==> config.mk <==
export PLATFORM = asap7
export DESIGN_NAME = pippo_div_ctrl
export DESIGN_NICKNAME = d
export VERILOG_FILES = /design/src/rtl/pippo_div_ctrl.sv
export SDC_FILE = /design/constraint.sdc
export NUM_CORES = 1
export LEC_CHECK = 0
export BUFFER_PORTS_ARGS = -buffer_cell BUFx2_ASAP7_75t_R
export CAP_MARGIN = 20
export CORE_UTILIZATION = 58
export CORNER = BC
export CTS_CLUSTER_SIZE = 12
export DETAILED_ROUTE_END_ITERATION = 10
export GPL_TIMING_DRIVEN = 0
export PLACE_DENSITY = 0.87
export SYNTH_ARGS = -nofsm -noshare
export SYNTH_HDL_FRONTEND = slang
export SYNTH_SLANG_ARGS = --single-unit
==> constraint.sdc <==
# times in ps, capacitances in fF
create_clock -name clk -period 420 [get_ports clk]
set_input_delay 21 -clock clk [delete_from_list [all_inputs] [get_ports clk]]
set_output_delay 21 -clock clk [all_outputs]
set_load 1 [all_outputs]
==> src/rtl/pippo_div_ctrl.sv <==
// Sequencing controller for the pippo 64/32 pipelined divider: operand magnitude conversion,
// gated pipeline enable, sign correction, and local resolution of divide-by-zero and overflow.
module pippo_div_ctrl #(
    parameter int unsigned D_WIDTH = 32,
    parameter int unsigned DIV_LAT = D_WIDTH + 1
) (
    input  logic                 clk,
    input  logic                 rst,
    input  logic                 req_valid,
    output logic                 req_ready,
    input  logic                 req_signed,
    input  logic [D_WIDTH-1:0]   req_a,
    input  logic [D_WIDTH-1:0]   req_b,
    input  logic                 req_kill,
    output logic                 rsp_valid,
    input  logic                 rsp_ready,
    output logic [D_WIDTH-1:0]   rsp_q,
    output logic [D_WIDTH-1:0]   rsp_r,
    output logic                 rsp_div0,
    output logic                 rsp_ovf,
    output logic                 div_ena,
    output logic [2*D_WIDTH-1:0] div_z,
    output logic [D_WIDTH-1:0]   div_d,
    input  logic [D_WIDTH-1:0]   div_q,
    input  logic [D_WIDTH-1:0]   div_s
);

    localparam int unsigned CntW = $clog2(DIV_LAT + 1);
    localparam logic [CntW-1:0] CntLast = CntW'(DIV_LAT - 1);
    localparam logic [D_WIDTH-1:0] MostNeg = {1'b1, {(D_WIDTH-1){1'b0}}};

    typedef enum logic [1:0] {StIdle, StRun, StDone} state_e;

    state_e              state_q, state_d;
    logic [CntW-1:0]     cnt_q;
    logic [D_WIDTH-1:0]  a_mag_q, b_mag_q;
    logic                neg_q_q, neg_r_q;
    logic                special_q, div0_q, ovf_q;
    logic [D_WIDTH-1:0]  spec_q_q, spec_r_q;

    logic                accept;
    logic                a_neg, b_neg;
    logic                is_div0, is_ovf, is_special;
    logic [D_WIDTH-1:0]  a_mag, b_mag;

    assign accept     = req_valid && (state_q == StIdle) && !req_kill;
    assign a_neg      = req_signed && req_a[D_WIDTH-1];
    assign b_neg      = req_signed && req_b[D_WIDTH-1];
    assign a_mag      = a_neg ? -req_a : req_a;
    assign b_mag      = b_neg ? -req_b : req_b;
    assign is_div0    = (req_b == '0);
    assign is_ovf     = req_signed && (req_a == MostNeg) && (req_b == '1);
    assign is_special = is_div0 || is_ovf;

    // State register
    always_ff @(posedge clk or posedge rst) begin
        if (rst) begin
            state_q <= StIdle;
        end else begin
            state_q <= state_d;
        end
    end

    // Next-state logic; kill overrides both completion and delivery
    always_comb begin
        state_d = state_q;
        unique case (state_q)
            StIdle: begin
                if (accept) begin
                    state_d = is_special ? StDone : StRun;
                end
            end
            StRun: begin
                if (req_kill) begin
                    state_d = StIdle;
                end else if (cnt_q == CntLast) begin
                    state_d = StDone;
                end
            end
            StDone: begin
                if (req_kill || rsp_ready) begin
                    state_d = StIdle;
                end
            end
            default: state_d = StIdle;
        endcase
    end

    // Operand, counter and special-result registers
    always_ff @(posedge clk or posedge rst) begin
        if (rst) begin
            cnt_q     <= '0;
            a_mag_q   <= '0;
            b_mag_q   <= '0;
            neg_q_q   <= 1'b0;
            neg_r_q   <= 1'b0;
            special_q <= 1'b0;
            div0_q    <= 1'b0;
            ovf_q     <= 1'b0;
            spec_q_q  <= '0;
            spec_r_q  <= '0;
        end else if (accept) begin
            cnt_q     <= '0;
            a_mag_q   <= a_mag;
            b_mag_q   <= b_mag;
            neg_q_q   <= req_signed && (req_a[D_WIDTH-1] ^ req_b[D_WIDTH-1]) && !is_div0;
            neg_r_q   <= a_neg;
            special_q <= is_special;
            div0_q    <= is_div0;
            ovf_q     <= is_ovf && !is_div0;
            spec_q_q  <= is_div0 ? '1 : MostNeg;
            spec_r_q  <= is_div0 ? req_a : '0;
        end else if (state_q == StRun) begin
            cnt_q <= cnt_q + 1'b1;
        end
    end

    assign div_z = {{D_WIDTH{1'b0}}, a_mag_q};
    assign div_d = b_mag_q;

    // Outputs; response data is only driven while a result is presented
    always_comb begin
        req_ready = 1'b0;
        div_ena   = 1'b0;
        rsp_valid = 1'b0;
        rsp_q     = '0;
        rsp_r     = '0;
        rsp_div0  = 1'b0;
        rsp_ovf   = 1'b0;
        unique case (state_q)
            StIdle: req_ready = 1'b1;
            StRun:  div_ena   = 1'b1;
            StDone: begin
                rsp_valid = 1'b1;
                if (special_q) begin
                    rsp_q    = spec_q_q;
                    rsp_r    = spec_r_q;
                    rsp_div0 = div0_q;
                    rsp_ovf  = ovf_q;
                end else begin
                    rsp_q = neg_q_q ? -div_q : div_q;
                    rsp_r = neg_r_q ? -div_s : div_s;
                end
            end
            default: ;
        endcase
    end

endmodule

## Word-level counts from Yosys, hierarchy flattened

Cells that the tools add are included.

| operators by class | value |
|---|---|
| reduce and logical (&&, ||, !) cells | 17 |
| $add $sub $neg | 5 |
| muxes and demuxes | 25 |
| bitwise operators | 1 |
| equality and inequality tests | 8 |

Operators by type and width:

| operator | count |
|---|---|
| $mux W32 | 9 |
| $neg A32 Y32 | 4 |
| $eq A32 B32 Y1 const B | 2 |
| $logic_not A32 Y1 | 1 |
| $mux W31 | 1 |
| $mux W6 | 2 |
| $mux W2 | 5 |
| $logic_and A1 B1 Y1 | 9 |
| $mux W1 | 7 |
| $add A6 B1 Y6 const B | 1 |
| $eq A6 B6 Y1 const B | 1 |
| $pmux W2 S3 | 1 |
| $ne A2 B2 Y1 const B | 2 |
| $ne A3 B3 Y1 const B | 1 |
| $reduce_and A3 Y1 | 1 |
| $eq A2 B1 Y1 const B | 1 |
| $eq A2 B2 Y1 const B | 1 |
| $logic_not A1 Y1 | 2 |
| $logic_not A2 Y1 | 1 |
| $logic_or A1 B1 Y1 | 2 |
| $reduce_bool A2 Y1 | 1 |
| $xor A1 B1 Y1 | 1 |

| storage, ports and cells | value |
|---|---|
| output and inout bits | 165 |
| register bits | 141 |

## Depth between registers and ports, before layout

Gate-level depths: netlist of the first run.

| depth | value |
|---|---|
| depth after elaboration | 7 |
| depth in mapped cells | 8 |
| gate-level depth less buffers | 6 |

## Least setup slack after synthesis of the first run

OpenSTA, ideal clock, no wires.

| path | value |
|---|---|
| kind | in2out |
| start point | input div_s[4] |
| end point | output rsp_r[21] |
| cell stages on the path | 7 |
| path slack | 196.2 ps |
| buffers on the path | 1 |
| data arrival time | 202.8 ps |
| cell sequence | OR5x1 OR4x1 BUFx3 OR4x1 NAND2x1 XNOR2x2 OA21x2 |

| between the ends | value |
|---|---|
| word-level cells in the longest chain between the ends | 4 |

RTL lines:

| what | RTL line | RTL |
|---|---|---|
| start, declared | 25 | `input logic [D_WIDTH-1:0] div_s` |
| $neg A32 Y32 | 142 | `rsp_r = neg_r_q ? -div_s : div_s;` |
| $mux W32 | 142 |  |
| $mux W32 | 135 | `if (special_q) begin` |
| $mux W32 | 130 | `unique case (state_q)` |
| end, declared | 18 | `output logic [D_WIDTH-1:0] rsp_r,` |

Every way passes these cells.

## Worst setup path after layout of the first run

| path | value |
|---|---|
| start point | register state_q[0] |
| end point | output rsp_q[19] |

| between the ends | value |
|---|---|
| word-level cells in the longest chain between the ends | 2 |

RTL lines:

| what | RTL line | RTL |
|---|---|---|
| start, declared | 34 | `state_e state_q, state_d;` |
| start signal, assigned | 58 | `state_q <= StIdle;` |
| start signal, assigned | 60 | `state_q <= state_d;` |
| $eq A2 B2 Y1 | 130 |  |
| $mux W32 | 130 |  |
| end, declared | 17 | `output logic [D_WIDTH-1:0] rsp_q,` |

Every way passes these cells.

==> results of run 1 <==
worst min path at each step:
stage / slack (ps) / to
6_report: 1 / div_d[12]$_DFFE_PP0P_
3_3_place_gp: 38 / a_mag_q[31]$_DFFE_PP0P_
4_1_cts: 0.3 / div_d[12]$_DFFE_PP0P_
5_1_grt: 0.05 / div_d[15]$_DFFE_PP0P_
2_1_floorplan: 23 / spec_r_q[0]$_DFFE_PP0P_
3_5_place_dp: 39 / spec_r_q[13]$_DFFE_PP0P_
through the flow:
stage | cells | power [W] | worst slack [ps]
after floorplan | 1150 | 0.0009439 | 196.0
after global placement | 1525 | 0.001119 | 127.8
after detailed placement | 1527 | 0.001126 | 157.3
after CTS | 1621 | 0.001368 | 112.8
after global routing | 1622 | 0.001413 | 101.8
final | 1622 | 0.001375 | 109.0
per-layer routing:
| metal | share of wire (%) | vias to the layer above | track usage, % |
|---|---|---|---|
| M7 | 0 | - | 0 |
| M6 | 0 | 0 | 0 |
| M5 | 5.4 | 0 | 4.687 |
| M4 | 15 | 215 | 3.630 |
| M3 | 49 | 1118 | 30.12 |
| M2 | 31 | 6114 | 32.78 |
| M1 | - | 4264 | - |
power by group through the flow:
stage,Combinational [W],Sequential (W),Clock [W]
2_1_floorplan,0.000473,0.000471,0
3_3_place_gp,0.000641,0.000478,0
3_5_place_dp,0.000650,0.000476,0
4_1_cts,0.000669,0.000466,0.000234
5_1_grt,0.000698,0.000471,0.000244
6_report,0.000672,0.000467,0.000236
critical path, cell delays in order, from the launching register on:
cell and delay (ps):
DFFASRHQNx1 41, BUFx2 22, INVx1 18, OR3x1 23, BUFx2 30, OR2x2 30, INVx1 14, BUFx2 25
AO21x1 15, BUFx2 13
area by class of cell:
| type | count | share of cell area (%) |
|---|---|---|
| timing repair buffer | 346 | 15.36 |
| tie | 142 | 3.710 |
| multi-input combinational | 682 | 45.50 |
| clock inverter | 5 | 0.4007 |
| inverter | 128 | 3.353 |
| tap | 110 | 1.916 |
| sequential | 110 | 24.91 |
| clock buffer | 11 | 0.8275 |
| buffer | 88 | 4.015 |
logic make-up after synthesis:
family          after synthesis
compound gates              277
flops                       110
buf+inv                     216
simple gates                301
xor+xnor                    104
other cells                   2
repair_timing:
action,CTS,global route
setup endpoints to repair,0,0
endpoints found under the hold margin,84,1
hold buffers,78,1
layout by cell type (no fill, tap or decap), types with 3 or more instances in the layout:
master       count
OR4x1           35
OAI21x1         24
OA211x2         14
AO22x2          29
AND5x1           3
DFFASRHQNx1    110
OA21x2         101
XOR2x2          55
TIELOx1         32
OR5x1           14
OAI22x1         15
BUFx4            9
OR2x2           21
TIEHIx1        110
AO22x1           3
NOR3x1           3
NAND2x1         83
INVx1          127
AO21x1          62
AND3x1          22
AOI211x1        14
AND2x2          18
BUFx6f           4
NOR2x1          25
XNOR2x2         49
BUFx2          427
AND4x1          15
OR3x1           57
AOI21x1         11
flip-flops by register name (all words and copies together) (netlist names):
name,flops
a_mag_q,32
div_d,32
spec_r_q,32
cnt_q,6
spec_q_q,2
state_q,2
neg_q_q,1
neg_r_q,1
ovf_q,1
special_q,1
==> run summary, run 1 <==
RSZ-0062 raised after global routing: no
Wire length on M2: 1108 um
Die Width: 16.99 um
Worst Skew: 4.565 ps
Filler Cell Count: 1119
Tmin final: 311.0 ps
Crit path capture type: output pin
# setup viols final: 0
Iter 0 DRT Violations: 267
Synth top area share: 32.01%
Starting Density: 58.65%
Routed M3 length: 1733 um
Comb pwr share: 48.9%
CTS tree: built
Worst-path clk slew: 25 ps
Final hold slack: 1.312 ps
Reg2reg path depth: 7
Vias/cell: 7.220
Gr usage total: 14.58%
Slew @ Worst Pin: 115.9 ps
Sw frac: 36.42%
Yosys cell types: 36
Largest net degree at the start of global routing: 45
Layout area overhead: 28.49%
Status: finished, final reports clean
Worst reg2reg startpoint: state_q[0]$_DFFE_PP0P_
CP startpoint kind: register
Global-route wire length before repair: 5355 um
WL M4: 532 um
Register share of total power: 34.0%
Ys flop type: DFFASRHQNx1
Seq. cell area: 41.70 um^2
Post-synthesis sequential area ratio: 32.01%
Setup Fix Bufs, Post-CTS: 0
Drt total wl: 3567 um
Cell count after synthesis: 1010
Sw Pwr: 0.0005007 W
Grt ovf: 0
Max-cap violation count: 0
Die ar.: 288.5 um^2
Power per cell area: 8213 nW/um^2
Max Fclk: 3.215 GHz
Num rows: 55
Setup slack on the worst flop-to-flop path: 198 ps
Leak: 97.96 nW
Complex-gate fraction of the synthesized area: 24.17%
Critical Path Start: state_q[0]$_DFFE_PP0P_
Most frequent cell after synthesis: INVx1
Area share of fa/ha/maj cells after synthesis: 0%
Top Ports: 299
Synth Area per Inst: 0.1290 um^2
H-tree levels: 3
Design Area, Final: 167.4 um^2
Setup TNS: 0 ps
Number of global-route vias before repair: 10650
Fraction of layout cells with a size suffix above 1: 49.34%
Xor-xnor portion of the synthesized cell area: 12.80%
Worst r2r dst: div_d[10]$_DFFE_PP0P_
Critical Path AT: 290 ps
Combinational family with the most area after synthesis: compound AO/OA/AOI/OAI gates
Critical setup path kind: register to output pin
Area leader, netlist: DFFASRHQNx1
Ant. Diodes: 0
Post-cts resize count: 0
FFs w/ async S/R, synth: 100.0%
GP Congestion: 0.5852
Slew HR: 63.79%
Synth Cell Area: 130.3 um^2
Final Hold Fails: 0
Crit share post-route: 74.05%
Drt drc: 0
WL/cell: 2.199 um
Simple-gate share of the synthesized area: 21.49%
Clock Power Share: 17.1%
Yosys warning total: 1
Largest fanout on the critical path: 10
Total core area: 222.1 um^2
Clock Latency Late Sink: 52 ps
Cell area after placement: 159.6 um^2
Top cells by area, synth: DFFASRHQNx1, OA21x2, XOR2x2, XNOR2x2, NAND2x1
Max VDD drop: 3.389 mV
Internal Dissipation: 0.0008740 W
Vias: 11710
Clk sink count: 110
Root Buffer: BUFx4
Post-DRT Antenna Nets: 0
Crit path required time: 399 ps
Number of synthesized register bits: 110
Clock buffer count from CTS: 9
Clock buffer depth: 2
Die height: 16.99 um
First-pass DRT Iterations: 4
Tightest Hold Check Type: input port to register
Worst setup path endpoint: rsp_q[19]
Hold_sp: req_b[12]
Area of the multi-input gates: 76.17 um^2
DP HPWL: 2770 um
Count of pins over their slew limit: 0
Hold path depth: 4
Synth cell count leaders: INVx1, DFFASRHQNx1, OA21x2, BUFx2, NAND2x1
Nets: 1641
Final Util: 75.36%
I/O Buffers: 265
Note: power is estimated with default switching activity, not from simulation.
==> run 2: changes to the inputs <==
Settings changed: CORE_UTILIZATION 58 to 54, PLACE_DENSITY 0.87 to 0.82.
Clock period 420 ps to 310 ps, I/O delays scaled along.
==> run 2 against run 1 <==
Net effect:
- combinational power grew 37%
- sequential power grew 35%
- final area grew 1.6%
- global-route usage shrank 0.91 points
- worst setup slack lost 92 ps
- via count shrank 0.72%
- clock power grew 28%
- non-clock buffer count grew 29
- core utilization shrank 4.1 points
- die area grew 6.5%
- sequential share of layout area shrank 0.38 points
==> run summary, run 2 (synthesized netlist as in run 1, its figures left out) <==
WL M4: 508 um (was 532 um)
Clock Latency Late Sink: 52 ps (about the same)
Clk sink count: 110 (unchanged)
Starting Density: 54.62% (was 58.65%)
Most frequent cells in the layout: BUFx2, INVx1, DFFASRHQNx1, TIEHIx1, OA21x2 (unchanged)
Setup ws final: 16.74 ps (was 109.0 ps)
Largest fanout on the critical path: 10 (unchanged)
Worst Skew: 3.993 ps (was 4.565 ps)
Vias/cell: 7.025 (was 7.220)
Vias: 11630 (was 11710)
Wire length on M2: 1155 um (was 1108 um)
Max Fclk: 3.410 GHz
CTS tree: built (unchanged)
Total core area: 238.5 um^2 (was 222.1 um^2)
Worst slack, placed: 56.05 ps (was 157.3 ps)
Setup Fix Bufs, Post-CTS: 0 (unchanged)
H-tree levels: 3 (unchanged)
Max VDD drop: 4.144 mV (was 3.389 mV)
Leak: 99.49 nW (was 97.96 nW)
Number of global-route vias before repair: 10740 (was 10650)
Tmin final: 293.3 ps
# setup viols final: 0 (unchanged)
Final Hold Fails: 0 (unchanged)
Largest net degree at the start of global routing: 42 (was 45)
Crit share post-route: 94.60%
I/O Buffers: 265 (unchanged)
Die height: 17.53 um (was 16.99 um)
Post-DRT Antenna Nets: 0 (unchanged)
Critical setup path kind: register to output pin (unchanged)
Worst-path clk slew: 23 ps (was 25 ps)
CP startpoint kind: register (unchanged)
Clock buffer count from CTS: 9 (unchanged)
Count of pins over their slew limit: 0 (unchanged)
Area of the multi-input gates: 76.17 um^2 (unchanged)
Power per cell area: 10900 nW/um^2 (was 8213 nW/um^2)
Drt drc: 0 (unchanged)
Slew HR: 83.13% (was 63.79%)
Filler Cell Count: 1319 (was 1119)
Crit path capture type: output pin (unchanged)
Slew @ Worst Pin: 53.99 ps (was 115.9 ps)
Critical Path AT: 278 ps (was 290 ps)
Commonest non-fill, non-tap cell in the layout: BUFx2 (unchanged)
Num rows: 57 (was 55)
Nets: 1670 (was 1641)
Final hold slack: 1.470 ps (was 1.312 ps)
Tightest Hold Check Type: input port to register (unchanged)
Iter 0 DRT Violations: 270 (was 267)
GP Congestion: 0.5776 (was 0.5852)
Root Buffer: BUFx4 (unchanged)
RSZ-0062 raised after global routing: no (unchanged)
Die ar.: 307.4 um^2 (was 288.5 um^2)
Routed M3 length: 1732 um (was 1733 um)
Die Width: 17.53 um (was 16.99 um)
Clock buffer depth: 2 (unchanged)
Seq. cell area: 41.70 um^2 (unchanged)
Drt total wl: 3563 um (was 3567 um)
Crit path required time: 295 ps (was 399 ps)
Setup TNS: 0 ps (unchanged)
WL/cell: 2.153 um (was 2.199 um)
Grt ovf: 0 (unchanged)
Total power: 0.001853 W (was 0.001375 W)
First-pass DRT Iterations: 4 (unchanged)
Top Ports: 299 (unchanged)
Fraction of layout cells with a size suffix above 1: 50.29% (was 49.34%)
DP HPWL: 2815 um (was 2770 um)
Layout area overhead: 30.49% (was 28.49%)
Status: finished, final reports clean (unchanged)
Gr usage total: 13.67% (was 14.58%)
Final Util: 71.27% (was 75.36%)
Ant. Diodes: 0 (unchanged)
Max-cap violation count: 0 (unchanged)
Global-route wire length before repair: 5412 um (was 5355 um)
run 2: changes by cell type in the layout (fill, tap and decap cells not counted), sizes merged:
| cell | before | now |
|---|---|---|
| INV | 132 | 131 |
| BUF | 445 | 474 |
| CKINVDC | 1 | 2 |
run 2: routing by layer:
layer | global-route usage [%] | share of wire (%)
M7 | 0 | 0
M6 | 0 | 0
M5 | 4.196 | 4.7
M4 | 3.554 | 14
M3 | 28.18 | 49
M2 | 30.88 | 32
run 2: final timing paths:
check	cells after the start	slack (ps)	startpoint	endpoint
max	9	17	state_q[0]$_DFFE_PP0P_	rsp_q[28]
min	5	1	req_kill	state_q[0]$_DFFE_PP0P_
max in group asynchronous	6	249	rst	spec_r_q[11]$_DFFE_PP0P_
max reg2reg	7	91	state_q[0]$_DFFE_PP0P_	a_mag_q[10]$_DFFE_PP0P_
min in group asynchronous	5	4	rst	a_mag_q[28]$_DFFE_PP0P_
min reg2reg	1	39	a_mag_q[31]$_DFFE_PP0P_	a_mag_q[31]$_DFFE_PP0P_
run 2: power by group:
part           leakage, nW  internal [W]  switching (W)
clock                 1.36      0.000111       0.000192
combinational         85.6      0.000510       0.000408
sequential            12.5      0.000556      0.0000761
total                 99.5       0.00118       0.000676
run 2: worst max-delay path, cell delays in order (launching register included):
cell	delay, ps
DFFASRHQNx1	41
BUFx2	22
INVx1	19
OR3x1	24
BUFx3	24
OR2x2	27
INVx1	14
BUFx2	24
AO21x1	15
BUFx2	14
run 2: layout make-up:
type                    count  area share [%]
clock inverters             5          0.5232
tie cells                 142           3.654
plain buffers              88           3.963
flip-flops and latches    110           24.53
well taps                 114           1.956
inverters                 128           3.302
clock buffers              11          0.7462
repair buffers            375           16.52
multi-input cells         682           44.81
run 2: through the flow:
step,area [um^2],cells
after detailed placement,160.0,1532
after floorplan,136.4,1150
final,170.0,1655
after global placement,159.0,1529
after CTS,169.9,1654
after global routing,170.0,1655
run 2: timing repair:
item                                    4_1_cts  5_1_grt
endpoints found under the setup margin        0       19
endpoints found under the hold margin       108        1
hold buffers                                106        1
resized for setup                             0        1
==> run 3: changes to the inputs <==
Clock period 310 ps to 327 ps, I/O delays scaled along.
==> run 3 against run 2 <==
Net effect:
- die area unchanged
- largest power group unchanged
- critical path type unchanged
- first-iteration DRC count rose by 9.3%
- core utilization is 0.067 points lower
- power fell by 5.3%
==> run summary, run 3 (synthesized netlist as in run 1, its figures left out) <==
Nets: 1668 (was 1670)
Critical setup path kind: register to output pin (unchanged)
Ant. Diodes: 0 (unchanged)
Vias/cell: 6.985 (was 7.025)
WL M4: 520 um (was 508 um)
Power per cell area: 10330 nW/um^2 (was 10900 nW/um^2)
Clock buffer count from CTS: 9 (unchanged)
Leak: 99.28 nW (was 99.49 nW)
Slew HR: 83.40% (was 83.13%)
H-tree levels: 3 (unchanged)
Die height: 17.53 um (unchanged)
Max-cap violation count: 0 (unchanged)
Die Width: 17.53 um (unchanged)
Post-DRT Antenna Nets: 0 (unchanged)
# setup viols final: 0 (unchanged)
Sw frac: 36.43% (was 36.48%)
Slew @ Worst Pin: 53.12 ps (was 53.99 ps)
RSZ-0062 raised after global routing: no (unchanged)
Critical Path AT: 285 ps (was 278 ps)
Clock buffer depth: 2 (unchanged)
Largest net degree at the start of global routing: 42 (unchanged)
Root Buffer: BUFx4 (unchanged)
Count of pins over their slew limit: 0 (unchanged)
CTS tree: built (unchanged)
Crit path required time: 311 ps (was 295 ps)
Setup TNS: 0 ps (unchanged)
Gr usage total: 13.64% (was 13.67%)
Final Util: 71.20% (was 71.27%)
Total core area: 238.5 um^2 (unchanged)
Finished Layout Cells: 1653 (was 1655)
DP HPWL: 2815 um (unchanged)
Top Ports: 299 (unchanged)
Register share of total power: 34.1% (about the same)
Drt total wl: 3552 um (was 3563 um)
Num rows: 57 (unchanged)
Clock Power Share: 16.3% (was 16.4%)
Global-route wire length before repair: 5400 um (was 5412 um)
Crit share post-route: 92.23%
Worst Skew: 3.900 ps (was 3.993 ps)
WL/cell: 2.149 um (was 2.153 um)
Drt drc: 0 (unchanged)
Number of global-route vias before repair: 10720 (was 10740)
Fraction of layout cells with a size suffix above 1: 50.23% (was 50.29%)
Area of the multi-input gates: 76.17 um^2 (unchanged)
Max Fclk: 3.316 GHz
Wire length on M2: 1138 um (was 1155 um)
Total power: 0.001754 W (was 0.001853 W)
Commonest non-fill, non-tap cell in the layout: BUFx2 (unchanged)
Placed Instances: 1532 (unchanged)
Vias: 11550 (was 11630)
Max VDD drop: 3.904 mV (was 4.144 mV)
Comb pwr share: 49.5% (about the same)
Post-cts resize count: 0 (unchanged)
Clock Latency Late Sink: 53 ps (was 52 ps)
Routed M3 length: 1720 um (was 1732 um)
Die ar.: 307.4 um^2 (unchanged)
Crit path capture type: output pin (unchanged)
Filler Cell Count: 1319 (unchanged)
First-pass DRT Iterations: 4 (unchanged)
Most frequent cells in the layout: BUFx2, INVx1, DFFASRHQNx1, TIEHIx1, OA21x2 (unchanged)
I/O Buffers: 265 (unchanged)
CP startpoint kind: register (unchanged)
GP Congestion: 0.5776 (unchanged)
Largest fanout on the critical path: 10 (unchanged)
Internal Dissipation: 0.001115 W (was 0.001177 W)
Tmin final: 301.6 ps
Grt ovf: 0 (unchanged)
Seq. cell area: 41.70 um^2 (unchanged)
Iter 0 DRT Violations: 295 (was 270)
Final Hold Fails: 0 (unchanged)
Tightest Hold Check Type: input port to register (unchanged)
Layout area overhead: 30.36% (was 30.49%)
Starting Density: 54.62% (unchanged)
Clk sink count: 110 (unchanged)
Setup Fix Bufs, Post-CTS: 0 (unchanged)
Status: finished, final reports clean (unchanged)
Sw Pwr: 0.0006390 W (was 0.0006758 W)
Worst-path clk slew: 26 ps (was 23 ps)
-- run 3: cell types whose count changed in the layout (fill, tap and decap cells not counted) --
cell and delta:
BUFx3 -1, BUFx2 -1
-- run 3: stage by stage --
| step | hold WS [ps] | instance area (um^2) | worst slack [ps] |
|---|---|---|---|
| after CTS | 0.3554 | 169.8 | 27.45 |
| after global routing | 0.2463 | 169.8 | 14.56 |
| after floorplan | 18.14 | 136.4 | 107.6 |
| after global placement | 33.92 | 159.0 | 35.46 |
| final | 1.280 | 169.8 | 25.40 |
| after detailed placement | 30.32 | 160.0 | 71.35 |
-- run 3: metal layers --
metal	vias to the layer above	share of wire [%]	track usage (%)
M7	-	0	0
M6	0	0	0
M5	0	4.8	4.196
M4	178	15	3.554
M3	986	48	28.08
M2	6065	32	30.85
M1	4318	-	-
-- run 3: power groups by stage --
stage / clock network, W / logic, W / registers [W]
5_1_grt: 0.000302 / 0.000904 / 0.000604
6_report: 0.000287 / 0.000869 / 0.000599
2_1_floorplan: 0 / 0.000607 / 0.000605
3_5_place_dp: 0 / 0.000835 / 0.000611
3_3_place_gp: 0 / 0.000825 / 0.000614
4_1_cts: 0.000287 / 0.000867 / 0.000598
-- run 3: final timing paths --
path | to | slack [ps] | depth (start not counted) | startpoint
worst max-delay path | rsp_q[28] | 25 | 9 | state_q[0]$_DFFE_PP0P_
worst min register to register | a_mag_q[31]$_DFFE_PP0P_ | 39 | 1 | a_mag_q[31]$_DFFE_PP0P_
max in group asynchronous | spec_r_q[9]$_DFFE_PP0P_ | 264 | 6 | rst
worst min-delay path | neg_q_q$_DFFE_PP0P_ | 1 | 5 | req_signed
min in group asynchronous | a_mag_q[28]$_DFFE_PP0P_ | 5 | 5 | rst
worst max register to register | div_d[19]$_DFFE_PP0P_ | 108 | 7 | state_q[0]$_DFFE_PP0P_
-- run 3: worst max-delay path: stages (launching register included) --
cell	delay, ps
DFFASRHQNx1	41
BUFx2	22
INVx1	19
OR3x1	23
BUFx2	29
OR2x2	29
INVx1	14
BUFx2	24
AO21x1	15
BUFx2	14
-- run 3: timing repair --
action / 4_1_cts / 5_1_grt
endpoints found under the hold margin: 106 / 1
setup endpoints to repair: 0 / 0
hold buffers: 104 / 1
-- run 3: area by class of cell --
class / count / area share, %
clock buffers: 11 / 0.7469
repair buffers: 373 / 16.45
plain buffers: 88 / 3.958
flip-flops and latches: 110 / 24.55
inverters: 128 / 3.305
multi-input cells: 682 / 44.85
clock inverters: 5 / 0.5237
tie cells: 142 / 3.657
well taps: 114 / 1.957
